Note: the PDK is modified. The flow below ran on ASAP7 with modified .lib files, in which the cells' delays, pin capacitances and power were randomly rescaled. The results are therefore not those of the original ASAP7. The other PDK files (.lef, .gds, wire RC) are unchanged.

[src/rtl/mem_access_ctrl_pkg.sv]
// Shared definitions for the load/store sequencer.
// Holds memory command codes, RV32I load/store width codes, response
// error codes and the sequencer state encoding.
package mem_access_ctrl_pkg;

  localparam logic MEM_CMD_READ  = 1'b0;
  localparam logic MEM_CMD_WRITE = 1'b1;

  localparam logic [2:0] F3_B  = 3'b000;
  localparam logic [2:0] F3_H  = 3'b001;
  localparam logic [2:0] F3_W  = 3'b010;
  localparam logic [2:0] F3_BU = 3'b100;
  localparam logic [2:0] F3_HU = 3'b101;

  localparam logic [1:0] ERR_NONE     = 2'd0;
  localparam logic [1:0] ERR_MISALIGN = 2'd1;
  localparam logic [1:0] ERR_TIMEOUT  = 2'd2;
  localparam logic [1:0] ERR_ILLEGAL  = 2'd3;

  typedef enum logic [1:0] {
    ST_IDLE   = 2'd0,
    ST_ACCESS = 2'd1,
    ST_RESP   = 2'd2
  } state_t;

endpackage

[src/rtl/lsu_lane_align.sv]
// Combinational byte-lane logic for the load/store sequencer.
// Ports:
//   cmd        - 0 load, 1 store
//   funct3     - RV32I width/sign code
//   offset     - byte offset within the word (addr[1:0])
//   wdata      - right-justified store data
//   load_word  - raw word returned by memory
//   illegal    - funct3 not valid for cmd
//   misaligned - halfword/word access not naturally aligned
//   mask       - byte write mask (0 for loads)
//   write_data - store data shifted into its lanes, unused lanes 0
//   load_data  - extracted and extended load result
module lsu_lane_align (
  input  logic        cmd,
  input  logic [2:0]  funct3,
  input  logic [1:0]  offset,
  input  logic [31:0] wdata,
  input  logic [31:0] load_word,
  output logic        illegal,
  output logic        misaligned,
  output logic [3:0]  mask,
  output logic [31:0] write_data,
  output logic [31:0] load_data
);
  import mem_access_ctrl_pkg::*;

  logic [4:0]  bit_shift;
  logic [31:0] lane_word;

  assign bit_shift = {offset, 3'b000};
  // Bring the addressed byte/halfword down to bit 0 for extraction.
  assign lane_word = load_word >> bit_shift;

  always_comb begin
    illegal    = 1'b0;
    misaligned = 1'b0;
    mask       = '0;
    write_data = '0;
    load_data  = '0;
    if (cmd == MEM_CMD_WRITE) begin
      case (funct3)
        F3_B: begin
          mask       = 4'b0001 << offset;
          write_data = {24'b0, wdata[7:0]} << bit_shift;
        end
        F3_H: begin
          misaligned = offset[0];
          mask       = 4'b0011 << offset;
          write_data = {16'b0, wdata[15:0]} << bit_shift;
        end
        F3_W: begin
          misaligned = |offset;
          mask       = 4'b1111;
          write_data = wdata;
        end
        default: illegal = 1'b1;
      endcase
    end else begin
      case (funct3)
        F3_B:  load_data = {{24{lane_word[7]}}, lane_word[7:0]};
        F3_BU: load_data = {24'b0, lane_word[7:0]};
        F3_H: begin
          misaligned = offset[0];
          load_data  = {{16{lane_word[15]}}, lane_word[15:0]};
        end
        F3_HU: begin
          misaligned = offset[0];
          load_data  = {16'b0, lane_word[15:0]};
        end
        F3_W: begin
          misaligned = |offset;
          load_data  = load_word;
        end
        default: illegal = 1'b1;
      endcase
    end
  end

endmodule

[src/rtl/mem_access_ctrl.sv]
// Load/store sequencer between execute stage and the mem block.
// Accepts one request (req_*), checks legality/alignment, drives the mem
// enable/cmd/valid protocol with a timeout, and returns one response (resp_*).
// Ports:
//   clk, reset_n            - clock, async active-low reset
//   req_valid/req_ready     - request handshake; req_cmd/funct3/addr/wdata/rd payload
//   resp_valid/resp_ready   - response handshake; resp_rdata/rd/err payload
//   mem_addr/mask/enable/cmd/write_data - registered access to mem
//   mem_load_data/mem_valid - mem completion and read data
module mem_access_ctrl #(
  parameter int unsigned TIMEOUT_CYCLES = 64,
  parameter int unsigned TIMEOUT_W      = 7
) (
  input  logic        clk,
  input  logic        reset_n,
  input  logic        req_valid,
  output logic        req_ready,
  input  logic        req_cmd,
  input  logic [2:0]  req_funct3,
  input  logic [31:0] req_addr,
  input  logic [31:0] req_wdata,
  input  logic [4:0]  req_rd,
  output logic        resp_valid,
  input  logic        resp_ready,
  output logic [31:0] resp_rdata,
  output logic [4:0]  resp_rd,
  output logic [1:0]  resp_err,
  output logic [31:0] mem_addr,
  output logic [3:0]  mem_mask,
  output logic        mem_enable,
  output logic        mem_cmd,
  output logic [31:0] mem_write_data,
  input  logic [31:0] mem_load_data,
  input  logic        mem_valid
);
  import mem_access_ctrl_pkg::*;

  localparam logic [TIMEOUT_W-1:0] TIMEOUT_LAST = TIMEOUT_W'(TIMEOUT_CYCLES - 1);

  state_t               state;
  logic                 cmd_q;
  logic [2:0]           funct3_q;
  logic [1:0]           offset_q;
  logic [TIMEOUT_W-1:0] timeout_cnt;

  logic        is_idle;
  logic        al_cmd;
  logic [2:0]  al_funct3;
  logic [1:0]  al_offset;
  logic        al_illegal;
  logic        al_misaligned;
  logic [3:0]  al_mask;
  logic [31:0] al_write_data;
  logic [31:0] al_load_data;

  assign is_idle   = (state == ST_IDLE);
  assign req_ready = reset_n && is_idle;

  // One lane aligner serves both phases: it decodes the incoming request
  // while idle and extracts load data from the latched request afterwards.
  assign al_cmd    = is_idle ? req_cmd          : cmd_q;
  assign al_funct3 = is_idle ? req_funct3       : funct3_q;
  assign al_offset = is_idle ? req_addr[1:0]    : offset_q;

  lsu_lane_align u_lane_align (
    .cmd        (al_cmd),
    .funct3     (al_funct3),
    .offset     (al_offset),
    .wdata      (req_wdata),
    .load_word  (mem_load_data),
    .illegal    (al_illegal),
    .misaligned (al_misaligned),
    .mask       (al_mask),
    .write_data (al_write_data),
    .load_data  (al_load_data)
  );

  always_ff @(posedge clk or negedge reset_n) begin
    if (!reset_n) begin
      state          <= ST_IDLE;
      cmd_q          <= 1'b0;
      funct3_q       <= '0;
      offset_q       <= '0;
      timeout_cnt    <= '0;
      resp_valid     <= 1'b0;
      resp_rdata     <= '0;
      resp_rd        <= '0;
      resp_err       <= ERR_NONE;
      mem_addr       <= '0;
      mem_mask       <= '0;
      mem_enable     <= 1'b0;
      mem_cmd        <= 1'b0;
      mem_write_data <= '0;
    end else begin
      case (state)
        ST_IDLE: begin
          if (req_valid) begin
            cmd_q       <= req_cmd;
            funct3_q    <= req_funct3;
            offset_q    <= req_addr[1:0];
            resp_rd     <= req_rd;
            resp_rdata  <= '0;
            timeout_cnt <= '0;
            if (al_illegal) begin
              resp_err   <= ERR_ILLEGAL;
              resp_valid <= 1'b1;
              state      <= ST_RESP;
            end else if (al_misaligned) begin
              resp_err   <= ERR_MISALIGN;
              resp_valid <= 1'b1;
              state      <= ST_RESP;
            end else begin
              resp_err       <= ERR_NONE;
              mem_addr       <= {req_addr[31:2], 2'b00};
              mem_mask       <= al_mask;
              mem_cmd        <= req_cmd;
              mem_write_data <= al_write_data;
              mem_enable     <= 1'b1;
              state          <= ST_ACCESS;
            end
          end
        end
        ST_ACCESS: begin
          // Completion is checked first so a late mem_valid on the final
          // timeout cycle still counts as success.
          if (mem_valid) begin
            mem_enable <= 1'b0;
            resp_rdata <= (cmd_q == MEM_CMD_READ) ? al_load_data : '0;
            resp_err   <= ERR_NONE;
            resp_valid <= 1'b1;
            state      <= ST_RESP;
          end else if (timeout_cnt == TIMEOUT_LAST) begin
            mem_enable <= 1'b0;
            resp_err   <= ERR_TIMEOUT;
            resp_valid <= 1'b1;
            state      <= ST_RESP;
          end else begin
            timeout_cnt <= timeout_cnt + 1'b1;
          end
        end
        ST_RESP: begin
          if (resp_ready) begin
            resp_valid <= 1'b0;
            state      <= ST_IDLE;
          end
        end
        default: state <= ST_IDLE;
      endcase
    end
  end

endmodule

[config.mk]
export PLATFORM = asap7
export DESIGN_NAME = mem_access_ctrl
export DESIGN_NICKNAME = d
export VERILOG_FILES = /design/src/rtl/mem_access_ctrl_pkg.sv /design/src/rtl/lsu_lane_align.sv /design/src/rtl/mem_access_ctrl.sv
export SDC_FILE = /design/constraint.sdc
export NUM_CORES = 1
export LEC_CHECK = 0
export ABC_AREA = 1
export BUFFER_PORTS_ARGS = -buffer_cell BUFx3_ASAP7_75t_R
export CAP_MARGIN = 20
export CORE_MARGIN = 1.5
export CORE_UTILIZATION = 50
export CORNER = WC
export CTS_CLUSTER_SIZE = 14
export DETAILED_ROUTE_END_ITERATION = 10
export PLACE_DENSITY = 0.74
export REMOVE_ABC_BUFFERS = 1
export SLEW_MARGIN = 20
export SYNTH_ARGS = -nofsm -noshare
export SYNTH_HDL_FRONTEND = slang
export SYNTH_SLANG_ARGS = --single-unit
export WC_NLDM_LIB_FILES = /design/modified/asap7sc7p5t_AO_RVT_SS_nldm_211120.lib /design/modified/asap7sc7p5t_INVBUF_RVT_SS_nldm_220122.lib /design/modified/asap7sc7p5t_OA_RVT_SS_nldm_211120.lib /design/modified/asap7sc7p5t_SIMPLE_RVT_SS_nldm_211120.lib /design/modified/asap7sc7p5t_SEQ_RVT_SS_nldm_220123.lib
[constraint.sdc]
# times in ps, capacitances in fF
create_clock -name clk -period 1630 [get_ports clk]
set_clock_uncertainty 10 [all_clocks]
set_input_delay 244.5 -clock clk [delete_from_list [all_inputs] [get_ports clk]]
set_output_delay 244.5 -clock clk [all_outputs]
set_load 5 [all_outputs]
[asap7_excerpts/config.mk]
# From asap7/config.mk (excerpt)
# A value set with ?= is a default, which the design's own settings replace.
export DONT_USE_CELLS          = *x1p*_ASAP7* *xp*_ASAP7*
export DONT_USE_CELLS          += SDF* ICG*
export MIN_ROUTING_LAYER       ?= M2
export MIN_CLK_ROUTING_LAYER   ?= M4
export MAX_ROUTING_LAYER       ?= M7
[asap7_excerpts/tech.lef]
# From asap7/lef/asap7_tech_1x_201209.lef (excerpt)
LAYER M1
  TYPE ROUTING ;
  DIRECTION VERTICAL ;
  PITCH 0.036 ;
  WIDTH 0.018 ;
END M1
LAYER M2
  TYPE ROUTING ;
  DIRECTION HORIZONTAL ;
  WIDTH 0.018 ;
  PITCH 0.045 0.036 ;
END M2
LAYER M3
  TYPE ROUTING ;
  DIRECTION VERTICAL ;
  PITCH 0.036 ;
  WIDTH 0.018 ;
END M3
LAYER M4
  TYPE ROUTING ;
  DIRECTION HORIZONTAL ;
  PITCH 0.048 ;
  WIDTH 0.024 ;
END M4
LAYER M5
  TYPE ROUTING ;
  DIRECTION VERTICAL ;
  PITCH 0.048 ;
  WIDTH 0.024 ;
END M5
LAYER M6
  TYPE ROUTING ;
  DIRECTION HORIZONTAL ;
  PITCH 0.064 ;
  WIDTH 0.032 ;
END M6
LAYER M7
  TYPE ROUTING ;
  DIRECTION VERTICAL ;
  PITCH 0.064 ;
  WIDTH 0.032 ;
  TYPE ROUTING ;
  DIRECTION VERTICAL ;
END M7
# From asap7/lef/asap7sc7p5t_28_R_1x_220121a.lef (excerpt)
SITE asap7sc7p5t
  CLASS CORE ;
  SIZE 0.054 BY 0.270 ;
END asap7sc7p5t
[asap7_excerpts/setRC.tcl]
# From asap7/setRC.tcl (excerpt)
# Resistance in kohm and capacitance in fF, per um of wire. Final timing uses extracted values instead.
set_layer_rc -layer M2 -resistance 4.62311E-02 -capacitance 1.84542E-01
set_layer_rc -layer M3 -resistance 3.63251E-02 -capacitance 1.53955E-01
set_layer_rc -layer M4 -resistance 2.03083E-02 -capacitance 1.89434E-01
set_layer_rc -layer M5 -resistance 1.93005E-02 -capacitance 1.71593E-01
set_layer_rc -layer M6 -resistance 1.18619E-02 -capacitance 1.76146E-01
set_layer_rc -layer M7 -resistance 1.25311E-02 -capacitance 1.47030E-01
set_wire_rc -signal -resistance 3.23151E-02 -capacitance 1.73323E-01
set_wire_rc -clock -resistance 5.13971E-02 -capacitance 1.44549E-01
[asap7_excerpts/modified/cells.lib]
/* Modified .lib (not the original ASAP7 values) */
/* Excerpt of the modified library that the flow read. Cells: for some kinds of gate, the type with
   the most total area after synthesis of run 1. It also covers part of the worst setup path after
   layout of run 1. Some of that path's arcs have their delay table, with only the index points near
   the path's slews and loads. Where several tables fit an arc's edges, the slowest sets its delay;
   tables that set no delay on this path are left out. The other tables are samples, cut to their
   first index points. All files have the units and conditions of the first. Everything else is left
   out. */
/* /design/modified/asap7sc7p5t_AO_RVT_SS_nldm_211120.lib (modified) */
library (asap7sc7p5t_AO_RVT_SS_nldm_211120) {
  delay_model : table_lookup;
  capacitive_load_unit (1,ff);
  leakage_power_unit : "1pW";
  time_unit : "1ps";
  voltage_unit : "1V";
  input_threshold_pct_fall : 50;
  input_threshold_pct_rise : 50;
  nom_voltage : 0.63;
  output_threshold_pct_fall : 50;
  output_threshold_pct_rise : 50;
  slew_lower_threshold_pct_fall : 10;
  slew_lower_threshold_pct_rise : 10;
  slew_upper_threshold_pct_fall : 90;
  slew_upper_threshold_pct_rise : 90;
  lu_table_template (delay_template_7x7_x1) {
    variable_1 : input_net_transition;
    variable_2 : total_output_net_capacitance;
  }
  power_lut_template (power_template_7x7_x1) {
    variable_1 : input_transition_time;
    variable_2 : total_output_net_capacitance;
  }
  cell (AOI21x1_ASAP7_75t_R) {
    area : 0.11664;
    leakage_power () {
      value : 1935.38;
    }
    pin (Y) {
      direction : output;
      function : "(!A1 * !B) + (!A2 * !B)";
      internal_power () {
        related_pin : "B";
        when : "(!A1 * !A2)";
        rise_power (power_template_7x7_x1) {
          index_1 ("5, 10, 20");
          index_2 ("0.36, 0.72");
          values ( \
            "0.170554, 0.172643", \
            "0.167615, 0.168722", \
            "0.164223, 0.165313" \
          );
        }
      }
    }
    pin (A1) {
      direction : input;
      capacitance : 1.16328;
    }
    pin (A2) {
      direction : input;
      capacitance : 1.00045;
    }
    pin (B) {
      direction : input;
      capacitance : 1.20498;
    }
  }
  cell (AOI22x1_ASAP7_75t_R) {
    area : 0.1458;
    pin (Y) {
      direction : output;
      function : "(!A1 * !B1) + (!A1 * !B2) + (!A2 * !B1) + (!A2 * !B2)";
      timing () {
        related_pin : "B2";
        timing_sense : negative_unate;
        timing_type : combinational;
        when : "(!A1 * A2 * B1)";
        cell_rise (delay_template_7x7_x1) {
          index_1 ("40, 80");
          index_2 ("0.72, 1.44");
          values ( \
            "28.0522, 33.8096", \
            "34.1996, 41.1499" \
          );
        }
      }
    }
    pin (A1) {
      direction : input;
      capacitance : 1.11605;
    }
    pin (A2) {
      direction : input;
      capacitance : 1.26796;
    }
    pin (B1) {
      direction : input;
      capacitance : 1.01827;
    }
    pin (B2) {
      direction : input;
      capacitance : 1.17334;
    }
  }
}
/* /design/modified/asap7sc7p5t_INVBUF_RVT_SS_nldm_220122.lib (modified) */
library (asap7sc7p5t_INVBUF_RVT_SS_nldm_211120) {
  lu_table_template (delay_template_7x7_x1) {
    variable_1 : input_net_transition;
    variable_2 : total_output_net_capacitance;
  }
  cell (BUFx2_ASAP7_75t_R) {
    area : 0.0729;
    leakage_power () {
      value : 1735.03;
    }
    pin (Y) {
      direction : output;
      function : "A";
      timing () {
        related_pin : "A";
        timing_sense : positive_unate;
        timing_type : combinational;
        cell_rise (delay_template_7x7_x1) {
          index_1 ("80, 160, 320");
          index_2 ("2.88, 5.76, 11.52, 23.04");
          values ( \
            "86.8786, 103.155, 134.259, 195.495", \
            "110.733, 127.134, 158.425, 219.648", \
            "143.374, 160.756, 191.634, 252.909" \
          );
        }
      }
    }
    pin (A) {
      direction : input;
      capacitance : 0.54702;
    }
  }
  cell (INVx1_ASAP7_75t_R) {
    area : 0.04374;
    leakage_power () {
      value : 1004.16;
    }
    pin (Y) {
      direction : output;
      function : "!A";
    }
    pin (A) {
      direction : input;
      capacitance : 0.694519;
    }
  }
  cell (INVx3_ASAP7_75t_R) {
    area : 0.0729;
    pin (Y) {
      direction : output;
      function : "!A";
      timing () {
        related_pin : "A";
        timing_sense : negative_unate;
        timing_type : combinational;
        cell_rise (delay_template_7x7_x1) {
          index_1 ("40, 80");
          index_2 ("23.04, 46.08");
          values ( \
            "74.6197, 129.25", \
            "91.4155, 145.127" \
          );
        }
      }
    }
    pin (A) {
      direction : input;
      capacitance : 1.9706;
    }
  }
}
/* /design/modified/asap7sc7p5t_OA_RVT_SS_nldm_211120.lib (modified) */
library (asap7sc7p5t_OA_RVT_SS_nldm_211120) {
  lu_table_template (delay_template_7x7_x1) {
    variable_1 : input_net_transition;
    variable_2 : total_output_net_capacitance;
  }
  cell (OAI21x1_ASAP7_75t_R) {
    area : 0.11664;
    leakage_power () {
      value : 2100.13;
    }
    pin (Y) {
      direction : output;
      function : "(!A1 * !A2) + (!B)";
      timing () {
        related_pin : "A1";
        timing_sense : negative_unate;
        timing_type : combinational;
        cell_rise (delay_template_7x7_x1) {
          index_1 ("160, 320");
          index_2 ("0.72, 1.44, 2.88");
          values ( \
            "54.0749, 66.7467, 88.27", \
            "70.2476, 86.5524, 114.617" \
          );
        }
      }
    }
    pin (A1) {
      direction : input;
      capacitance : 1.38812;
    }
    pin (A2) {
      direction : input;
      capacitance : 1.1804;
    }
    pin (B) {
      direction : input;
      capacitance : 1.57621;
    }
  }
}
/* /design/modified/asap7sc7p5t_SIMPLE_RVT_SS_nldm_211120.lib (modified) */
library (asap7sc7p5t_SIMPLE_RVT_SS_nldm_211120) {
  lu_table_template (delay_template_7x7_x1) {
    variable_1 : input_net_transition;
    variable_2 : total_output_net_capacitance;
  }
  power_lut_template (power_template_7x7_x1) {
    variable_1 : input_transition_time;
    variable_2 : total_output_net_capacitance;
  }
  cell (AND2x2_ASAP7_75t_R) {
    area : 0.08748;
    leakage_power () {
      value : 2642.4;
    }
    pin (Y) {
      direction : output;
      function : "(A * B)";
    }
    pin (A) {
      direction : input;
      capacitance : 0.635444;
    }
    pin (B) {
      direction : input;
      capacitance : 0.696351;
    }
  }
  cell (AND3x1_ASAP7_75t_R) {
    area : 0.08748;
    pin (Y) {
      direction : output;
      function : "(A * B * C)";
      timing () {
        related_pin : "A";
        timing_sense : positive_unate;
        timing_type : combinational;
        cell_rise (delay_template_7x7_x1) {
          index_1 ("20, 40, 80");
          index_2 ("2.88, 5.76, 11.52");
          values ( \
            "58.789, 80.0406, 121.501", \
            "65.3228, 86.5724, 128.061", \
            "75.9204, 97.2957, 138.837" \
          );
        }
      }
    }
    pin (A) {
      direction : input;
      capacitance : 0.779109;
    }
    pin (B) {
      direction : input;
      capacitance : 0.725809;
    }
    pin (C) {
      direction : input;
      capacitance : 0.724687;
    }
  }
  cell (NAND2x1_ASAP7_75t_R) {
    area : 0.08748;
    leakage_power () {
      value : 1009.7;
    }
    pin (Y) {
      direction : output;
      function : "(!A) + (!B)";
      timing () {
        related_pin : "A";
        timing_sense : negative_unate;
        timing_type : combinational;
        cell_rise (delay_template_7x7_x1) {
          index_1 ("5, 10, 20");
          index_2 ("0.72, 1.44");
          values ( \
            "22.4933, 29.6257", \
            "24.9641, 32.1576", \
            "30.2801, 37.43" \
          );
        }
      }
    }
    pin (A) {
      direction : input;
      capacitance : 1.35035;
    }
    pin (B) {
      direction : input;
      capacitance : 1.34969;
    }
  }
  cell (NOR2x1_ASAP7_75t_R) {
    area : 0.08748;
    leakage_power () {
      value : 1311.95;
    }
    pin (Y) {
      direction : output;
      function : "(!A * !B)";
      timing () {
        related_pin : "B";
        timing_sense : negative_unate;
        timing_type : combinational;
        cell_fall (delay_template_7x7_x1) {
          index_1 ("40, 80, 160, 320");
          index_2 ("0.72, 1.44, 2.88, 5.76, 11.52");
          values ( \
            "19.3618, 24.2536, 31.8939, 45.1631, 71.4094", \
            "26.2203, 33.1075, 43.5923, 59.5965, 85.8423", \
            "36.1324, 45.5266, 60.3018, 82.4037, 115.106", \
            "50.5207, 63.2668, 83.6876, 113.442, 159.228" \
          );
        }
      }
      internal_power () {
        related_pin : "B";
        rise_power (power_template_7x7_x1) {
          index_1 ("5, 10");
          index_2 ("0.72, 1.44");
          values ( \
            "0.204132, 0.207103", \
            "0.198659, 0.202222" \
          );
        }
      }
    }
    pin (A) {
      direction : input;
      capacitance : 1.25987;
    }
    pin (B) {
      direction : input;
      capacitance : 1.28058;
    }
  }
  cell (OR2x2_ASAP7_75t_R) {
    area : 0.08748;
    leakage_power () {
      value : 2118.59;
    }
    pin (Y) {
      direction : output;
      function : "(A) + (B)";
      timing () {
        related_pin : "A";
        timing_sense : positive_unate;
        timing_type : combinational;
        cell_rise (delay_template_7x7_x1) {
          index_1 ("5, 10");
          index_2 ("1.44, 2.88");
          values ( \
            "28.6251, 34.4477", \
            "30.6914, 36.5085" \
          );
        }
      }
    }
    pin (A) {
      direction : input;
      capacitance : 0.69063;
    }
    pin (B) {
      direction : input;
      capacitance : 0.710759;
    }
  }
  cell (TIEHIx1_ASAP7_75t_R) {
    area : 0.04374;
    leakage_power () {
      value : 1.47836;
    }
    pin (H) {
      direction : output;
      function : "1";
    }
  }
  cell (XOR2x2_ASAP7_75t_R) {
    area : 0.16038;
    leakage_power () {
      value : 3719.43;
    }
    pin (Y) {
      direction : output;
      function : "(A * !B) + (!A * B)";
      timing () {
        related_pin : "A";
        timing_sense : positive_unate;
        timing_type : combinational;
        when : "!B";
        cell_rise (delay_template_7x7_x1) {
          index_1 ("5, 10");
          index_2 ("1.44, 2.88");
          values ( \
            "37.5801, 44.5261", \
            "39.2371, 46.1683" \
          );
        }
      }
    }
    pin (A) {
      direction : input;
      capacitance : 1.12685;
    }
    pin (B) {
      direction : input;
      capacitance : 1.19854;
    }
  }
}
/* /design/modified/asap7sc7p5t_SEQ_RVT_SS_nldm_220123.lib (modified) */
library (asap7sc7p5t_SEQ_RVT_SS_nldm_220123) {
  lu_table_template (delay_template_7x7) {
    variable_1 : input_net_transition;
    variable_2 : total_output_net_capacitance;
  }
  power_lut_template (passive_power_template_7x1) {
    variable_1 : input_transition_time;
  }
  cell (DFFASRHQNx1_ASAP7_75t_R) {
    area : 0.37908;
    leakage_power () {
      value : 4124.52;
    }
    pin (QN) {
      direction : output;
      function : "IQN";
      timing () {
        related_pin : "CLK";
        timing_sense : non_unate;
        timing_type : rising_edge;
        cell_rise (delay_template_7x7) {
          index_1 ("20, 40, 80");
          index_2 ("5.76, 11.52, 23.04");
          values ( \
            "166.142, 217.736, 316.488", \
            "175.355, 227.031, 325.898", \
            "189.855, 241.517, 340.364" \
          );
        }
      }
    }
    pin (CLK) {
      direction : input;
      capacitance : 0.581536;
      internal_power () {
        when : "(!D * !RESETN * !SETN * !QN)";
        rise_power (passive_power_template_7x1) {
          index_1 ("5, 10");
          values ( \
            "0.214391, 0.212803" \
          );
        }
      }
    }
    pin (D) {
      direction : input;
      capacitance : 0.707267;
    }
    pin (RESETN) {
      direction : input;
      capacitance : 0.943394;
    }
    pin (SETN) {
      direction : input;
      capacitance : 1.37539;
    }
    ff (IQN,IQNN) {
      clear : "!SETN";
      clocked_on : "CLK";
      next_state : "!D";
      preset : "!RESETN";
    }
  }
}
The following results are with the modified .lib, not the original.
# == Cells and area after synthesis of run 1, for the excerpt's cell types ==
# synth_cells_by_type
lib_cell,count,area_um2
DFFASRHQNx1,123,46.627
AOI21x1,164,19.129
NOR2x1,142,12.422
INVx1,241,10.541
AND2x2,97,8.486
OAI21x1,41,4.782
BUFx2,34,2.479
AND3x1,20,1.750
OR2x2,8,0.700
NAND2x1,2,0.175
XOR2x2,1,0.160
AOI22x1,1,0.146
TIEHIx1,1,0.044
types not in the excerpt (16),149,19.712
total,1024,127.152

# == Cell delays on the worst setup path of the routed design of run 1 ==
# Extracted parasitics: loads include the wires, and delays are computed at the effective capacitance, not at the whole load.
# layout_path_start
path_kind,register -> register
launch_clock_arrival_ps,231.1
# layout_arcs
lib_cell,pins,edges,input_wire_delay_ps,in_slew_ps,fanout,output_load_fF,arc_delay_ps
DFFASRHQNx1,CLK->QN,rise->rise,0.0,48.3,7,6.73,186.9
BUFx2,A->Y,rise->rise,0.4,155.4,10,10.11,149.0
INVx2,A->Y,rise->fall,0.2,136.9,6,9.14,75.0
NOR3x1,C->Y,fall->rise,0.7,91.0,1,1.35,33.2
NOR2x1,B->Y,rise->fall,0.1,51.3,3,4.13,41.1
INVx3,A->Y,fall->rise,0.3,54.0,25,34.44,101.6
NOR2x1,B->Y,rise->fall,4.2,202.6,1,1.24,47.3
AOI22x1,B2->Y,fall->rise,0.1,49.7,2,1.42,35.4
AND3x1,A->Y,rise->rise,0.1,60.3,5,7.02,100.1
BUFx24,A->Y,rise->rise,1.2,128.2,83,99.18,138.9
INVx2,A->Y,rise->fall,35.4,188.0,13,19.46,126.6
OAI21x1,A1->Y,fall->rise,4.1,162.4,1,0.98,59.0
# layout_capture
arrival_time_ps,1371.9
t_required_ps,1796.8
setup_slack_ps,424.9

The following results are with the modified .lib, not the original.
==> results.ini, run 1 <==
[placement]
io_buffers = 218
dp_slack_ps = 424
dp.cells = 1445
gp_congestion = 0.554
hpwl_mm = 2.23

[drt]
wl_mm = 2.89
antenna_left = 0
drcViolationCount = 0
viasPerCell = 6.28
drtIter0Drc = 158
wl_per_cell_um = 1.94
vias = 9351
drt_pass1_iterations = 4

[timing]
finalHoldViolCount = 0
whs_ps = 28.4
period_share = 0.739
setup_tns_ps = 0
setup_viol_count_final = 0
final_critical_path_setup_slack_ps = 425
worstMarginPinSlew_ps = 251
max_clock_freq_ghz = 0.830
fin_crit_ps = 1205
final-max-slew-violation-count = 0
rsz0062_at_grt = false
relSlewSlack = 0.216

[floorplan]
die-area_sq_um = 359
rows = 58
floorplan.initialDensity = 0.510
ioPinCount = 221
die_h_um = 18.9
core_area_sq_um = 249
die-width_um = 18.9

[global_route]
grt_max_degree = 84
grt_pass1_vias = 8638
grt_overflow = 0
grt_pass1_wl_mm = 4.57
grt.total_usage = 0.0971

[critical_path]
end_kind = flip-flop
start_kind = flip-flop
cp_max_fo = 83
crit_arrival_ps = 1372
cp.required_ps = 1797
crit_type = reg2reg
r2r_slack_ps = 425

[yosys]
yosysTopAreaCellShare = 0.367
synth_top_cell_by_area = DFFASRHQNx1
ys_top_cells_by_area = DFFASRHQNx1 (37%), AOI21x1 (15%), NOR2x1 (9.8%), INVx1 (8.3%), AND2x2 (6.7%)
synth-seq-cells = 123
syn_area_sq_um = 127
synth_area_per_cell_sq_um = 0.124
synth_warnings = 1
syn_inst = 1024
ys_types = 29
ys_seq_area_frac = 0.367

[run]
maxCapViolCount = 0

[final_layout]
fillerInstances = 1399
drive_gt1_frac = 0.312
diodes = 0
area_delta_synth_final_pct = 27.0
layout.nets = 1471
finalNonFillerCells = 1490

[status]
status = completed

[clock_tree]
htreeDepth = 4
clock_path_buffers = 2
clk_pin_slew_ps = 50
clockRootBuffer = BUFx4
cts.repair.resized = 0
clock-sinks = 123
cts_tree = built
cts-buffers-inserted = 17
clk_latency_ps = 233

[worst_hold_path]
hp-class = in2reg

[power_and_ir_drop]
p_leak_nw = 1980
ir_drop_uv = 1860
cellPowerDensity_nw_per_um2 = 3630
finalPower_mw = 0.586

[metrics by stage]
step	cell area [sq um]	utilization
after CTS	159	0.637
after global placement	151	0.607
after global routing	162	0.647
final	162	0.647
after detailed placement	152	0.610
after floorplan	127	-
[final timing paths]
path	from	to	depth (start not counted)
max	state[0]$_DFFE_PN0P_	mem_mask[2]$_DFFE_PN0P_	11
min	req_addr[19]	mem_addr[19]$_DFFE_PN0P_	3
max reg2reg	state[0]$_DFFE_PN0P_	mem_mask[2]$_DFFE_PN0P_	11
min reg2reg	resp_valid$_DFFE_PN0P_	resp_valid$_DFFE_PN0P_	1
max in group asynchronous	reset_n	resp_rdata[10]$_DFFE_PN0P_	5
min in group asynchronous	reset_n	mem_addr[23]$_DFFE_PN0P_	2
[worst max-delay path, stage by stage, from the launching register on]
cell	delay [ps]
DFFASRHQNx1	187
BUFx2	149
INVx2	75
NOR3x1	33
NOR2x1	41
INVx3	102
NOR2x1	47
AOI22x1	35
AND3x1	100
BUFx24	139
INVx2	127
OAI21x1	59
[registers in the layout, indices dropped and copies added, names as in the netlist]
name	count
mem_mask	4
resp_rd	5
cmd_q	1
mem_enable	1
mem_cmd	1
mem_addr	30
resp_rdata	32
resp_valid	1
mem_write_data	32
state	2
funct3_q	3
timeout_cnt	7
offset_q	2
resp_err	2
[logic make-up after synthesis]
| logic type | Yosys count | share of synthesized area |
|---|---|---|
| xor+xnor | 1 | 0.00126 |
| flops | 123 | 0.367 |
| other cells | 2 | 0.000688 |
| simple gates | 306 | 0.230 |
| compound gates | 283 | 0.269 |
| buf+inv | 309 | 0.132 |
[Yosys cell counts, drive strengths merged]
master     count
AND4           1
XOR2           1
TIELO          1
INV          248
DFFASRHQN    123
NOR3          33
AND2          97
AOI22          1
OR3            2
AND3          20
OAI21         41
NOR2         143
AOI21        164
AO31          20
OR2            8
NAND2          2
AO22           8
OA21           6
AO21          42
TIEHI          1
AOI211         1
BUF           61
[placed cells by master (no fill, tap or decap), drive strengths merged, types with 2 or more instances in the layout]
master	count
AO31	20
NAND2	2
TIEHI	123
AO22	8
AOI21	164
OAI21	41
NOR2	143
BUF	274
OA21	6
DFFASRHQN	123
INV	254
AND2	97
TIELO	2
CKINVDC	8
AO21	42
AND3	20
OR2	8
OR3	2
NOR3	33
[metal layers]
layer | GRT usage | vias up | wire length, um
M1 | - | 3691 | -
M2 | 0.228 | 5025 | 1120
M3 | 0.186 | 518 | 1350
M4 | 0.0349 | 117 | 295
M5 | 0.0289 | 0 | 123
M6 | 0 | 0 | 0
M7 | 0 | - | 0
[power breakdown]
part / leakage, nW / internal [mW] / switching, mW / total [mW]
Clock: 109 / 0.0513 / 0.0435 / 0.0949
Sequential: 268 / 0.0918 / 0.0149 / 0.107
Combinational: 1600 / 0.139 / 0.244 / 0.384
Total: 1980 / 0.282 / 0.302 / 0.586
[layout make-up]
class,count,area (sq um),share of cell area
inverter,248,11.0,0.0680
sequential,123,46.6,0.289
tap,116,3.38,0.0209
multi-input combinational,590,63.7,0.394
tie,125,5.47,0.0339
clock inverter,14,3.27,0.0202
timing repair buffer,256,24.5,0.152
clock buffer,18,3.63,0.0225
[repair_timing]
action / 4_1_cts / 5_1_grt
hold buffers: 0 / 1
endpoints found under the hold margin: 0 / 1
setup buffers: 0 / 0
Power figures use the tool's default switching activity.
==> inputs of run 2 (changes only) <==
==> constraint.sdc (replaced) <==
# times in ps, capacitances in fF
create_clock -name clk -period 1227 [get_ports clk]
set_clock_uncertainty 10 [all_clocks]
set_input_delay 184.05 -clock clk [delete_from_list [all_inputs] [get_ports clk]]
set_output_delay 184.05 -clock clk [all_outputs]
set_load 5 [all_outputs]
The following results are with the modified .lib, not the original.
==> run 2 against run 1 <==
Count of clock-buffer cells in the layout up 3. Global-route usage up 0.14 points. Clock power up 38%. Sequential share of layout area down 0.42 points. First-iteration DRC count down 39%. Via count up 2.9%. Register-to-register slack worse by 250 ps. Routed wire length up 0.87%.
==> results.ini, run 2 (synthesis gave the netlist of run 1 again) <==
[final_layout]
area_delta_synth_final_pct = 28.9
layout.cells.most_common_list = INVx1 (241), BUFx3 (225), AOI21x1 (164)
reg_top3 = mem_write_data (32), resp_rdata (32), mem_addr (30)
final_common_cell = INVx1
diodes = 0
design_area_sq_um = 164
layout.nets = 1519
drive_gt1_frac = 0.335
final_util = 0.657
finalNonFillerCells = 1538

[critical_path]
endpoint = mem_cmd$_DFFE_PN0P_
path_buf_inv = 2
path_cells = BUFx2 > AOI21x1 > AOI21x1 > NOR2x2 > AOI211x1 > AND3x1 > BUFx5 > NOR2x1 > AOI21x1
critPathTopFamily = buffers and inverters
r2r_cells = 9
crit_arrival_ps = 1224
start_kind = flip-flop
crit_start = state[1]$_DFFE_PN0P_
r2r_slack_ps = 172
crit_top_cell = AOI21x1
crit_type = reg2reg
cp.required_ps = 1396
end_kind = flip-flop
critPathSlowestCell = DFFASRHQNx1
cp.depth = 9
r2r-start = state[1]$_DFFE_PN0P_
r2r-end = mem_cmd$_DFFE_PN0P_
cp_max_fo = 36
slowest_delay_ps = 215

[floorplan]
die_h_um = 18.9
floorplan.initialDensity = 0.510
core_area_sq_um = 249
rows = 58
die-width_um = 18.9
ioPinCount = 221
die-area_sq_um = 359

[worst_hold_path]
hp-class = in2reg
hold_depth = 4

[timing]
fin_crit_ps = 1055
setup_viol_count_final = 0
period_share = 0.860
rsz0062_at_grt = false
relSlewSlack = 0.231
finalHoldViolCount = 0
final_critical_path_setup_slack_ps = 172
final-max-slew-violation-count = 0
max_clock_freq_ghz = 0.948
whs_ps = 10.3
setup_tns_ps = 0
worstMarginPinSlew_ps = 246

[clock_tree]
clk_pin_slew_ps = 50
cts.repair.resized = 0
clockRootBuffer = BUFx4
cts_hold_buffers = 45
clk_latency_ps = 235
clock-sinks = 123
cts_tree = built
htreeDepth = 4
cts_setup_buffers = 0
clock_path_buffers = 2
cts-buffers-inserted = 17

[global_route]
grt_pass1_vias = 9017
grt.total_usage = 0.0984
grt_overflow = 0
grt_pass1_wl_mm = 4.66
grt_max_degree = 61

[drt]
wl_per_cell_um = 1.89
wl_m2_mm = 1.10
route.m4.wl_um = 335
vias = 9618
wl_mm = 2.91
top_layer_used = M5
drcViolationCount = 0
antenna_left = 0
dr_wl_m3_mm = 1.35
drt_pass1_iterations = 3
drtIter0Drc = 97
viasPerCell = 6.25

[power_and_ir_drop]
p_leak_nw = 2010
ir_drop_uv = 2650
cellPowerDensity_nw_per_um2 = 4770
finalPower_mw = 0.782

[run]
maxCapViolCount = 0

[placement]
placed_area_sq_um = 152
dp.cells = 1445
io_buffers = 218
gp_congestion = 0.560
dp_slack_ps = 178
hpwl_mm = 2.21

[status]
status = completed

## run 2: cell count changes in the layout (fill, tap and decap cells not counted), moves of 2 or more
cell	change
CKINVDCx5p33	-2
BUFx2	+49
BUFx12f	+2
BUFx12	-3
BUFx4f	-2
BUFx3	+4
## run 2: per-layer routing
layer	track usage	vias up
M7	0	-
M6	0	0
M5	0.0312	0
M4	0.0371	115
M3	0.188	587
M2	0.228	5129
M1	-	3787
## run 2: tightest hold or removal path, delay by kind of cell
kind,cells,cell delay (ps)
AO/OA/AOI/OAI,2,41
buffers and inverters,1,35
AND/OR/NAND/NOR,1,35
## run 2: worst min-delay path by stage
stage	slack (ps)	to	startpoint
5_1_grt	0.7	resp_rdata[4]$_DFFE_PN0P_	mem_load_data[4]
6_report	10	resp_rdata[4]$_DFFE_PN0P_	mem_load_data[4]
3_3_place_gp	105	resp_valid$_DFFE_PN0P_	resp_valid$_DFFE_PN0P_
4_1_cts	2	resp_rdata[0]$_DFFE_PN0P_	mem_load_data[0]
3_5_place_dp	106	resp_valid$_DFFE_PN0P_	resp_valid$_DFFE_PN0P_
2_1_floorplan	101	resp_valid$_DFFE_PN0P_	resp_valid$_DFFE_PN0P_
## run 2: final cells by class
type,count,area [sq um]
Tap cell,116,3.38
Tie cell,125,5.47
Inverter,248,11.0
Clock inverter,11,2.06
Sequential cell,123,46.6
Clock buffer,21,4.30
Fill cell,1344,85.6
Timing Repair Buffer,304,27.4
Multi-Input combinational cell,590,63.7
## run 2: power breakdown
part           total [mW]  internal (mW)  switching (mW)
Clock               0.131         0.0765          0.0548
Sequential          0.144          0.122          0.0216
Combinational       0.507          0.182           0.323
==> inputs of run 3 (changes only) <==
--- a/config.mk
+++ b/config.mk
@@ -8,6 +8,7 @@
 export ABC_AREA = 1
 export BUFFER_PORTS_ARGS = -buffer_cell BUFx3_ASAP7_75t_R
 export CAP_MARGIN = 20
+export CORE_ASPECT_RATIO = 1.1
 export CORE_MARGIN = 1.5
 export CORE_UTILIZATION = 50
 export CORNER = WC
The following results are with the modified .lib, not the original.
==> run 3 against run 2 <==
Via count is 0.45% lower. Design area fell by 0.28%. Largest cell class unchanged. Final cell count grew 0.78%. Clock power is 4% lower. Utilization shrank 0.30 points. Combinational power about the same. Non-clock buffer count is 6 higher. Maximum frequency up 2.1%.
==> results.ini, run 3 (synthesis gave the netlist of run 1 again) <==
[status]
status = completed

[drt]
antenna_left = 0
viasPerCell = 6.18
wl_mm = 2.89
drtIter0Drc = 154
vias = 9575
drcViolationCount = 0
wl_per_cell_um = 1.87
drt_pass1_iterations = 3

[floorplan]
die_h_um = 19.7
die-width_um = 18.2
ioPinCount = 221
rows = 61
die-area_sq_um = 359
floorplan.initialDensity = 0.509
core_area_sq_um = 250

[worst_hold_path]
min_to = mem_addr[11]$_DFFE_PN0P_
min_from = req_addr[11]
hold_depth = 4
hp-class = in2reg

[global_route]
grt_pass1_vias = 8823
grt.total_usage = 0.0987
grt_max_degree = 62
grt_overflow = 0
grt_pass1_wl_mm = 4.55

[final_layout]
layout.cells.most_common_list = INVx1 (241), BUFx3 (226), AOI21x1 (164)
reg_top3 = mem_write_data (32), resp_rdata (32), mem_addr (30)
diodes = 0
fillerInstances = 1378
layout.nets = 1525
final_common_cell = INVx1
final_util = 0.654
area_delta_synth_final_pct = 28.5
drive_gt1_frac = 0.338

[clock_tree]
clk_pin_slew_ps = 47
cts-buffers-inserted = 17
cts_setup_buffers = 0
cts_hold_buffers = 47
cts_tree = built
clock_path_buffers = 2
clk_latency_ps = 239
htreeDepth = 4
clockRootBuffer = BUFx4
clock-sinks = 123

[critical_path]
r2r-end = resp_rdata[24]$_DFFE_PN0P_
start_kind = flip-flop
r2r_slack_ps = 193
cp_max_fo = 11
cp.required_ps = 1396
r2r_cells = 9
r2r-start = state[0]$_DFFE_PN0P_
crit_arrival_ps = 1203
end_kind = flip-flop
crit_type = reg2reg

[timing]
setup_viol_count_final = 0
relSlewSlack = 0.234
whs_ps = 13.2
max_clock_freq_ghz = 0.967
period_share = 0.842
fin_crit_ps = 1034
finalHoldViolCount = 0
rsz0062_at_grt = false
worstMarginPinSlew_ps = 245
final-max-slew-violation-count = 0
final_critical_path_setup_slack_ps = 193

[run]
maxCapViolCount = 0

[power_and_ir_drop]
p_leak_nw = 2010
finalPower_mw = 0.773
ir_drop_uv = 2600
cellPowerDensity_nw_per_um2 = 4730

[placement]
dp_slack_ps = 153
io_buffers = 218
gp_congestion = 0.543
hpwl_mm = 2.20

-- run 3: worst max-delay path, cell delays in order (launching register included) --
cell and delay (ps):
DFFASRHQNx1 201, BUFx2 148, AOI21x1 42, AOI21x1 106
AND2x2 71, OAI21x1 30, AOI21x1 111, BUFx5 168
NOR3x1 40, OAI21x1 36
-- run 3: worst max path at each step --
stage,from,end,slack [ps]
after global placement,state[0]$_DFFE_PN0P_,mem_write_data[5]$_DFFE_PN0P_,174
final,state[0]$_DFFE_PN0P_,resp_rdata[24]$_DFFE_PN0P_,193
after CTS,state[0]$_DFFE_PN0P_,mem_write_data[1]$_DFFE_PN0P_,141
after floorplan,state[0]$_DFFE_PN0P_,mem_mask[2]$_DFFE_PN0P_,-1103
after global routing,state[0]$_DFFE_PN0P_,mem_addr[12]$_DFFE_PN0P_,158
after detailed placement,state[0]$_DFFE_PN0P_,mem_write_data[1]$_DFFE_PN0P_,153
-- run 3: area by class of cell --
type | instances | area (sq um) | area share
timing repair buffer | 310 | 27.9 | 0.171
sequential | 123 | 46.6 | 0.285
multi-input combinational | 590 | 63.7 | 0.390
tie | 125 | 5.47 | 0.0335
inverter | 248 | 11.0 | 0.0671
clock buffer | 24 | 4.53 | 0.0277
clock inverter | 8 | 0.685 | 0.00419
tap | 122 | 3.56 | 0.0218
-- run 3: layer usage --
| layer | global-route usage | share of wire | up-vias | wire (um) |
|---|---|---|---|---|
| M7 | 0 | 0 | - | 0 |
| M6 | 0 | 0 | 0 | 0 |
| M5 | 0.0260 | 0.036 | 0 | 103 |
| M4 | 0.0426 | 0.12 | 107 | 342 |
| M3 | 0.187 | 0.47 | 517 | 1350 |
| M2 | 0.230 | 0.38 | 5152 | 1100 |
| M1 | - | - | 3799 | - |
-- run 3: metrics by stage --
step,cell area [sq um],TNS (ps),instances
2_1_floorplan,127,-70965,1086
3_3_place_gp,152,0,1450
3_5_place_dp,152,0,1452
4_1_cts,161,0,1531
5_1_grt,163,0,1550
6_report,163,0,1550
-- run 3: where the power goes --
part	internal (mW)	total, mW	leakage, nW	switching (mW)
sequential	0.122	0.143	268	0.0206
combinational	0.180	0.505	1640	0.322
clock	0.0773	0.126	101	0.0485
